`src/rtl/cpu_pkg.sv`:
```
// Shared widths, writeback-select encodings and LSU state encoding for the 16-bit CPU.
// Pure declarations: no logic, no latency, no flow control.
package cpu_pkg;
    localparam int DATA_W = 16;
    localparam int REG_W  = 4;

    typedef enum logic [1:0] {
        RES_ALU = 2'b00,
        RES_MEM = 2'b01,
        RES_PC2 = 2'b10
    } result_src_t;

    typedef enum logic [1:0] {
        IDLE,
        WAIT_ACK,
        DONE
    } lsu_state_t;
endpackage

```
`src/rtl/mem_stage_lsu_if.sv`:
```
// Data-memory req/ack bus between the memory-stage LSU (master) and memory (slave).
// Request side is registered by the master; ack is a single-cycle completion pulse.
interface mem_stage_lsu_if;
    import cpu_pkg::*;

    logic              mem_req;
    logic              mem_we;
    logic [DATA_W-1:0] mem_addr;
    logic [DATA_W-1:0] mem_wdata;
    logic [DATA_W-1:0] mem_rdata;
    logic              mem_ack;

    modport master (
        output mem_req, mem_we, mem_addr, mem_wdata,
        input  mem_rdata, mem_ack
    );

    modport slave (
        input  mem_req, mem_we, mem_addr, mem_wdata,
        output mem_rdata, mem_ack
    );
endinterface

```
`src/rtl/mem_stage_lsu.sv`:
```
// Memory-stage load/store unit: issues req/ack bus accesses and feeds MEM/WB.
// Latency: non-memory ops pass through in 0 cycles; memory ops stall (issue + wait) until ack/timeout.
module mem_stage_lsu #(
    parameter int DATA_W         = cpu_pkg::DATA_W,
    parameter int REG_W          = cpu_pkg::REG_W,
    parameter int TIMEOUT_CYCLES = 64
) (
    input  logic              clk,
    input  logic              reset,
    input  logic              valid_in,
    input  logic              regWrite_in,
    input  logic [1:0]        resultSrc_in,
    input  logic              memRead_in,
    input  logic              memWrite_in,
    input  logic [REG_W-1:0]  rd_in,
    input  logic [DATA_W-1:0] aluRes_in,
    input  logic [DATA_W-1:0] writeData_in,
    mem_stage_lsu_if.master   bus,
    output logic              stall,
    output logic              regWrite_out,
    output logic [1:0]        resultSrc_out,
    output logic [REG_W-1:0]  rd_out,
    output logic [DATA_W-1:0] aluRes_out,
    output logic [DATA_W-1:0] readData_out,
    output logic [DATA_W-1:0] writeDataM,
    output logic              bus_err
);
    import cpu_pkg::*;

    localparam int CNT_W = (TIMEOUT_CYCLES > 1) ? $clog2(TIMEOUT_CYCLES) : 1;
    localparam logic [CNT_W-1:0] CNT_LAST = CNT_W'(TIMEOUT_CYCLES - 1);

    lsu_state_t        state;
    logic [CNT_W-1:0]  cnt;
    logic [DATA_W-1:0] rdata_q;
    logic              err_kill;
    logic              mem_op;

    assign mem_op = valid_in & (memRead_in | memWrite_in);

    always_ff @(posedge clk) begin
        if (reset) begin
            state         <= IDLE;
            bus.mem_req   <= 1'b0;
            bus.mem_we    <= 1'b0;
            bus.mem_addr  <= '0;
            bus.mem_wdata <= '0;
            rdata_q       <= '0;
            cnt           <= '0;
            bus_err       <= 1'b0;
            err_kill      <= 1'b0;
        end else begin
            case (state)
                IDLE: begin
                    if (mem_op) begin
                        bus.mem_req   <= 1'b1;
                        bus.mem_we    <= memWrite_in;   // write wins when both are set
                        bus.mem_addr  <= aluRes_in;
                        bus.mem_wdata <= writeData_in;
                        cnt           <= '0;
                        state         <= WAIT_ACK;
                    end
                end
                WAIT_ACK: begin
                    if (bus.mem_ack) begin
                        if (!bus.mem_we) begin
                            rdata_q <= bus.mem_rdata;
                        end
                        bus.mem_req <= 1'b0;
                        cnt         <= '0;
                        state       <= DONE;
                    end else if (cnt == CNT_LAST) begin
                        bus.mem_req <= 1'b0;
                        bus_err     <= 1'b1;
                        rdata_q     <= '0;
                        err_kill    <= 1'b1;
                        cnt         <= '0;
                        state       <= DONE;
                    end else begin
                        cnt <= cnt + 1'b1;
                    end
                end
                DONE: begin
                    err_kill <= 1'b0;
                    state    <= IDLE;
                end
                default: state <= IDLE;
            endcase
        end
    end

    // Data outputs always follow the inputs; only the control fields are squashed for a bubble.
    always_comb begin
        stall         = 1'b0;
        regWrite_out  = regWrite_in & valid_in;
        resultSrc_out = resultSrc_in;
        rd_out        = rd_in;
        aluRes_out    = aluRes_in;
        readData_out  = rdata_q;
        writeDataM    = writeData_in;
        case (state)
            IDLE: begin
                if (mem_op) begin
                    stall         = 1'b1;
                    regWrite_out  = 1'b0;
                    resultSrc_out = 2'b00;
                    rd_out        = '0;
                end
            end
            WAIT_ACK: begin
                stall         = 1'b1;
                regWrite_out  = 1'b0;
                resultSrc_out = 2'b00;
                rd_out        = '0;
            end
            DONE: begin
                regWrite_out = regWrite_in & ~err_kill;
            end
            default: begin
                stall = 1'b0;
            end
        endcase
    end
endmodule

```
`src/flat_wrapper.sv`:
```
// flat-port wrapper written by rule: the top's interface ports become plain ports
module mem_stage_lsu_flat import cpu_pkg::*;
#(
    parameter int DATA_W         = cpu_pkg::DATA_W,
    parameter int REG_W          = cpu_pkg::REG_W,
    parameter int TIMEOUT_CYCLES = 64
)
  (clk, reset, valid_in, regWrite_in, resultSrc_in, memRead_in, memWrite_in, rd_in, aluRes_in, writeData_in, stall, regWrite_out, resultSrc_out, rd_out, aluRes_out, readData_out, writeDataM, bus_err, bus_mem_req, bus_mem_we, bus_mem_addr, bus_mem_wdata, bus_mem_rdata, bus_mem_ack);
  mem_stage_lsu_if bus_i ();
  input  logic clk;
  input  logic reset;
  input  logic valid_in;
  input  logic regWrite_in;
  input  logic [1:0] resultSrc_in;
  input  logic memRead_in;
  input  logic memWrite_in;
  input  logic [REG_W-1:0] rd_in;
  input  logic [DATA_W-1:0] aluRes_in;
  input  logic [DATA_W-1:0] writeData_in;
  output logic stall;
  output logic regWrite_out;
  output logic [1:0] resultSrc_out;
  output logic [REG_W-1:0] rd_out;
  output logic [DATA_W-1:0] aluRes_out;
  output logic [DATA_W-1:0] readData_out;
  output logic [DATA_W-1:0] writeDataM;
  output logic bus_err;
  output wire logic [$bits(bus_i.mem_req)-1:0] bus_mem_req;
  output wire logic [$bits(bus_i.mem_we)-1:0] bus_mem_we;
  output wire logic [$bits(bus_i.mem_addr)-1:0] bus_mem_addr;
  output wire logic [$bits(bus_i.mem_wdata)-1:0] bus_mem_wdata;
  input wire logic [$bits(bus_i.mem_rdata)-1:0] bus_mem_rdata;
  input wire logic [$bits(bus_i.mem_ack)-1:0] bus_mem_ack;
  assign bus_mem_req = bus_i.mem_req;
  assign bus_mem_we = bus_i.mem_we;
  assign bus_mem_addr = bus_i.mem_addr;
  assign bus_mem_wdata = bus_i.mem_wdata;
  assign bus_i.mem_rdata = bus_mem_rdata;
  assign bus_i.mem_ack = bus_mem_ack;
  mem_stage_lsu #(.DATA_W(DATA_W), .REG_W(REG_W), .TIMEOUT_CYCLES(TIMEOUT_CYCLES)) u_core (.clk(clk), .reset(reset), .valid_in(valid_in), .regWrite_in(regWrite_in), .resultSrc_in(resultSrc_in), .memRead_in(memRead_in), .memWrite_in(memWrite_in), .rd_in(rd_in), .aluRes_in(aluRes_in), .writeData_in(writeData_in), .bus(bus_i), .stall(stall), .regWrite_out(regWrite_out), .resultSrc_out(resultSrc_out), .rd_out(rd_out), .aluRes_out(aluRes_out), .readData_out(readData_out), .writeDataM(writeDataM), .bus_err(bus_err));
endmodule
```
`config.mk`:
```
export PLATFORM = ihp-sg13g2
export DESIGN_NAME = mem_stage_lsu_flat
export DESIGN_NICKNAME = d
export VERILOG_FILES = /design/src/rtl/cpu_pkg.sv /design/src/rtl/mem_stage_lsu_if.sv /design/src/rtl/mem_stage_lsu.sv /design/src/flat_wrapper.sv
export SDC_FILE = /design/constraint.sdc
export NUM_CORES = 1
export LEC_CHECK = 0
export ABC_CLOCK_PERIOD_IN_PS = 850
export BUFFER_PORTS_ARGS = -buffer_cell sg13g2_buf_2
export CAP_MARGIN = 10
export CORE_MARGIN = 30
export CORE_UTILIZATION = 44
export CTS_BUF_LIST = sg13g2_buf_4
export DETAILED_ROUTE_END_ITERATION = 8
export PLACE_DENSITY = 0.79
export SETUP_SLACK_MARGIN = 0.3
export SYNTH_ARGS = -nofsm -noshare
export SYNTH_HDL_FRONTEND = slang
export SYNTH_SLANG_ARGS = --single-unit
```
`constraint.sdc`:
```
create_clock -name clk -period 0.85 [get_ports clk]
set_input_delay 0.085 -clock clk [delete_from_list [all_inputs] [get_ports clk]]
set_output_delay 0.085 -clock clk [all_outputs]
set_load 0.05 [all_outputs]
```
==> results of run 1 <==
[sequential cells by signal (all words and copies together), names as in the netlist]
register	flops
u_core.bus.mem_addr	16
u_core.bus.mem_req	1
u_core.bus.mem_wdata	16
u_core.bus.mem_we	1
u_core.bus_err	1
u_core.cnt	6
u_core.err_kill	1
u_core.readData_out	16
u_core.state	2
[Yosys cell counts, drive strengths merged]
library cell,number,area share
nand2,103,0.15
nor2b,1,0.0018
a21oi,45,0.080
and2,9,0.016
and4,1,0.0028
a22oi,2,0.0042
tiehi,1,0.0014
nor2,7,0.011
nand2b,4,0.0071
nor3,7,0.014
nand3b,3,0.0074
inv,6,0.0063
dfrbpq,60,0.57
a21o,1,0.0025
nand3,1,0.0018
buf,50,0.082
o21ai,22,0.039
and3,1,0.0025
nand4,2,0.0042
[worst register-to-register path, delay by kind of cell (launching register included)]
kind            cells  stage delay, ns
compound gates      1            0.07
flops               1            0.21
buf+inv             3            0.32
simple gates        3            0.36
[timing repair]
item / 4_1_cts / 5_1_grt
hold buffers: 49 / 0
endpoints found under the setup margin: 119 / 119
pin swaps: 22 / 6
hold endpoints to repair: 50 / 0
resized for setup: 214 / 26
setup buffers: 33 / 29
[report_power, final]
part / switching [mW] / total [mW] / internal, mW
clock network: 0.813 / 1.59 / 0.781
logic: 0.927 / 1.76 / 0.837
registers: 0.0778 / 4.09 / 4.01
total: 1.82 / 7.45 / 5.63
[per-stage QoR]
step | hold WS (ns) | TNS (ns) | worst slack (ns) | instances
final | 0.0379 | -8.42 | -0.230 | 676
after global routing | 0.0113 | -11.67 | -0.302 | 676
after CTS | 0.0146 | -4.93 | -0.188 | 647
after detailed placement | 0.253 | -3.25 | -0.104 | 533
after global placement | 0.248 | -1.30 | -0.0562 | 531
after floorplan | 0.181 | -0.718 | -0.0719 | 385
[worst min path at each step]
stage	startpoint	end	slack, ns	depth (start not counted)
3_3_place_gp	bus_mem_rdata[6]	u_core.readData_out[6]	0.25	3
6_report	bus_mem_ack	u_core.cnt[0]	0.04	4
3_5_place_dp	bus_mem_rdata[6]	u_core.readData_out[6]	0.25	3
4_1_cts	bus_mem_ack	u_core.cnt[0]	0.01	4
5_1_grt	bus_mem_ack	u_core.cnt[0]	0.01	4
2_1_floorplan	bus_mem_rdata[0]	u_core.readData_out[0]	0.18	2
[metal layers]
layer	global-route usage	vias up
Metal1	-	1705
Metal2	0.251	1839
Metal3	0.123	233
Metal4	0.000788	2
Metal5	0	-
[cell families after synthesis]
group                  Yosys count  share of synthesized area
buffers and inverters           56                     0.0882
flip-flops                      60                      0.571
other                            1                    0.00141
AND/OR/NAND/NOR                139                      0.213
AO/OA/AOI/OAI                   70                      0.126
[layout make-up]
| class | count | area share |
|---|---|---|
| Clock buffer | 17 | 0.0241 |
| Clock inverter | 15 | 0.00797 |
| Inverter | 6 | 0.00460 |
| Multi-Input combinational cell | 209 | 0.209 |
| Sequential cell | 60 | 0.297 |
| Tie cell | 60 | 0.0425 |
| Timing Repair Buffer | 309 | 0.415 |
==> results.yml, run 1 <==
setup_path:
  cp_slowest_cell: "dfrbpq_2"
  cp-startpoint: "u_core.state[0]"
  crit_end: "regWrite_out"
  regToRegSetupSlack_ns: -0.23
  end_kind: "output port"
  crit_buf_inv: 2
  reg2reg_from: "u_core.state[1]"
  reg2reg_depth: 7
  r2r-end: "u_core.cnt[2]"
  path_cells: "nor2_2, buf_1, nand3_1, a21oi_2, buf_8"
  critPathKind: "flop to output port"
  cp_top_family: "flip-flops"
  crit_arrival_ns: 0.99
  cp-start-kind: "flop"
  cp_num_cells: 5
  cp_max_fo: 4
  slowest_delay_ns: 0.22
  cp.required_ns: 0.76
grt:
  grt_pass1_wl_um: 27600
  grt_overflow: 0
  antenna_found_initial: 0
  globalRouteTotalUtil: 0.0899
  grt_max_degree: 17
  grt_pass1_vias: 3474
power_and_ir_drop:
  p_leak_nw: 214
  power_mw: 7.45
  ir_worst_vdd_mv: 11.6
  power_density_mw_per_mm2: 727
worst_hold_path:
  hp-class: "primary input to flop"
layout:
  fillers: 280
  multi_input_area_mm2: 0.00214
  nets: 724
  regArea_mm2: 0.00304
  final_area_mm2: 0.0102
  area_growth_pct: 99.1
  n_antenna_cell: 0
  layout_commonest_cell: "buf_2"
  fin_util: 0.900
  mostFrequentLayoutCells: "buf_2, buf_1, buf_8"
  drive_gt1_frac: 0.521
routing:
  num_vias: 3779
  drt-pass1-iter-count: 5
  dr_wl_metal4_um: 1840
  metal2_length_um: 12100
  drc_errors: 0
  vias_per_cell: 5.59
  routed_wl_um: 22400
  routedWlPerCell_um: 33.1
  drt_iter0_drc: 360
  antenna_left: 0
  routed-wl-metal3_um: 8440
  highest_layer: "Metal5"
clocking:
  cts_tree: "built"
  clkTransAtPathRegs_ns: 0.04
  htreeDepth: 4
  clock_sinks: 60
  clockBufferDepth: 2
  clock_latency_ns: 0.29
  cts_buffers: 17
  cts_root_buf: "buf_4"
floorplanning:
  start_util: 0.452
  coreArea_mm2: 0.0114
  taps: 0
  fp-row-count: 28
  ios: 152
  die_w_um: 168
  dieArea_mm2: 0.0283
  die_h_um: 168
place:
  hpwlAfterDp_um: 12300
  portBuffers: 151
  dpl-instance-area_mm2: 0.00720
  place.gp.congestion: 0.619
synth:
  ys_seq_area_frac: 0.571
  ys_seq_elements: 60
  yosysUniqueCellTypes: 26
  yosysWarnings: 1
  syn_inst: 326
  avgSynthCellArea_um2: 15.8
  syn-cell-area_mm2: 0.00515
sta:
  setup_ws_ns: -0.230
  drv_fanout: 1
  fmax_mhz: 926
  grt_setup_unrepaired: "true"
  drv_slew: 0
  setup_violations: 68
  final-hold-violation-count: 0
  max-slew-margin-rel: 0.883
  fin_worst_skew_ns: 0.0168
  post-route-period-util: 1.27
  period_minus_slack_ns: 1.08
  tightest_slew_ns: 0.293
status:
  status: "complete, but fails checks"
  violations: "fanout limit, setup timing"
job:
  max_cap_violations: 0
No activity file was read; power rests on OpenSTA's default activity.
==> run 2, diff against run 1 <==
PLACE_DENSITY = unset   (was 0.79)
PLACE_DENSITY_LB_ADDON = 0.3   (was unset)
==> run 2 against run 1 <==
Net effect:
- the flow still finishes with violations (fanout limit, setup timing)
- flip-flop and latch count stayed put
- clock skew decreased by 0.0066 ns
- non-clock buffer count decreased by 8
- critical endpoint is now u_core.readData_out[0]
- largest power group unchanged
==> results.yml, run 2 (synthesis results as in run 1) <==
sta:
  drv_fanout: 1
  grt_setup_unrepaired: "true"
  tightest_slew_ns: 0.258
  setup_ws_ns: -0.274
  post-route-period-util: 1.32
  max-slew-margin-rel: 0.897
  final-hold-violation-count: 0
  setup_violations: 68
  fin_worst_skew_ns: 0.0102
  fmax_mhz: 890
  period_minus_slack_ns: 1.12
  drv_slew: 0
clocking:
  clock_latency_ns: 0.29
  cts_root_buf: "buf_4"
  clkTransAtPathRegs_ns: 0.04
  clock_sinks: 60
  clockBufferDepth: 2
  cts_tree: "built"
  htreeDepth: 4
  cts_buffers: 17
floorplanning:
  dieArea_mm2: 0.0283
  die_h_um: 168
  fp-row-count: 28
  die_w_um: 168
  coreArea_mm2: 0.0114
  taps: 0
  start_util: 0.452
  ios: 152
worst_hold_path:
  hold_path_depth: 4
  hp-class: "primary input to flop"
  hold_start: "memWrite_in"
layout:
  n_antenna_cell: 0
  nets: 716
  fillers: 256
  mostFrequentLayoutCells: "buf_2, buf_8, buf_1"
  fin_util: 0.909
  drive_gt1_frac: 0.569
  layout_commonest_cell: "buf_2"
  area_growth_pct: 101
grt:
  grt_pass1_wl_um: 28700
  grt_pass1_vias: 3537
  grt_max_degree: 17
  grt_overflow: 0
  antenna_found_initial: 0
  globalRouteTotalUtil: 0.0939
setup_path:
  cp-start-kind: "flop"
  end_kind: "flop"
  reg2reg_from: "u_core.state[0]"
  cp-startpoint: "u_core.state[0]"
  crit_arrival_ns: 1.26
  reg2reg_depth: 6
  critPathKind: "flop to flop"
  cp_max_fo: 4
  cp.required_ns: 0.99
place:
  portBuffers: 151
  hpwlAfterDp_um: 11700
  place.gp.congestion: 0.578
  preCtsSetupSlack_ns: -0.0838
routing:
  drt_iter0_drc: 359
  drc_errors: 0
  routedWlPerCell_um: 34.3
  antenna_left: 0
  num_vias: 3752
  routed_wl_um: 22900
  vias_per_cell: 5.62
  drt-pass1-iter-count: 4
status:
  violations: "fanout limit, setup timing"
  status: "complete, but fails checks"
power_and_ir_drop:
  power_density_mw_per_mm2: 726
  p_leak_nw: 214
  ir_worst_vdd_mv: 12.2
job:
  max_cap_violations: 0
-- run 2: per-stage QoR --
stage / power, mW / cells / area, µm² / hold slack [ns] / TNS, ns
floorplan: 4.78 / 385 / 5840 / 0.181 / -0.718
global placement: 5.14 / 528 / 7150 / 0.248 / -0.508
detailed placement: 5.16 / 528 / 7150 / 0.252 / -3.31
CTS: 7.23 / 642 / 9930 / 0.0526 / -2.30
global route: 7.71 / 668 / 10300 / 0.0695 / -13.45
finish: 7.51 / 668 / 10300 / 0.0834 / -10.23
-- run 2: final timing paths --
check,end,slack [ns]
worst min-delay path,u_core.bus.mem_we,0.08
worst min register to register,u_core.bus.mem_addr[0],0.34
worst max-delay path,u_core.readData_out[0],-0.27
worst max register to register,u_core.readData_out[0],-0.27
-- run 2: area by class of cell --
class / count / area, µm² / area share
Tie cell: 60 / 435 / 0.0421
Clock inverter: 15 / 81.6 / 0.00790
Multi-Input combinational cell: 209 / 2240 / 0.216
Timing Repair Buffer: 301 / 4250 / 0.411
Inverter: 6 / 47.2 / 0.00456
Clock buffer: 17 / 247 / 0.0239
Sequential cell: 60 / 3040 / 0.294
-- run 2: worst max-delay path: stages, from the launching register on --
cell and delay, ns:
dfrbpq_2 0.23, nand2b_1 0.14, buf_8 0.12, nor3_2 0.19, buf_2 0.15, nand2_2 0.07
o21ai_1 0.08
-- run 2: where the power goes --
group | total, mW | switching (mW) | internal, mW
registers | 4.09 | 0.0773 | 4.01
clock network | 1.63 | 0.844 | 0.781
logic | 1.79 | 0.938 | 0.853
-- run 2: per-layer routing --
| layer | up-vias | routed length [µm] | track usage |
|---|---|---|---|
| Metal1 | 1689 | - | - |
| Metal2 | 1819 | 12900 | 0.265 |
| Metal3 | 238 | 8430 | 0.124 |
| Metal4 | 6 | 1560 | 0.00236 |
| Metal5 | - | 17 | 0 |
-- run 2: repair_timing --
action | in CTS | in global routing
setup buffers | 34 | 26
hold endpoints to repair | 48 | 0
endpoints found under the setup margin | 119 | 119
hold buffers | 48 | 0
pin swaps | 26 | 18
resized for setup | 242 | 38
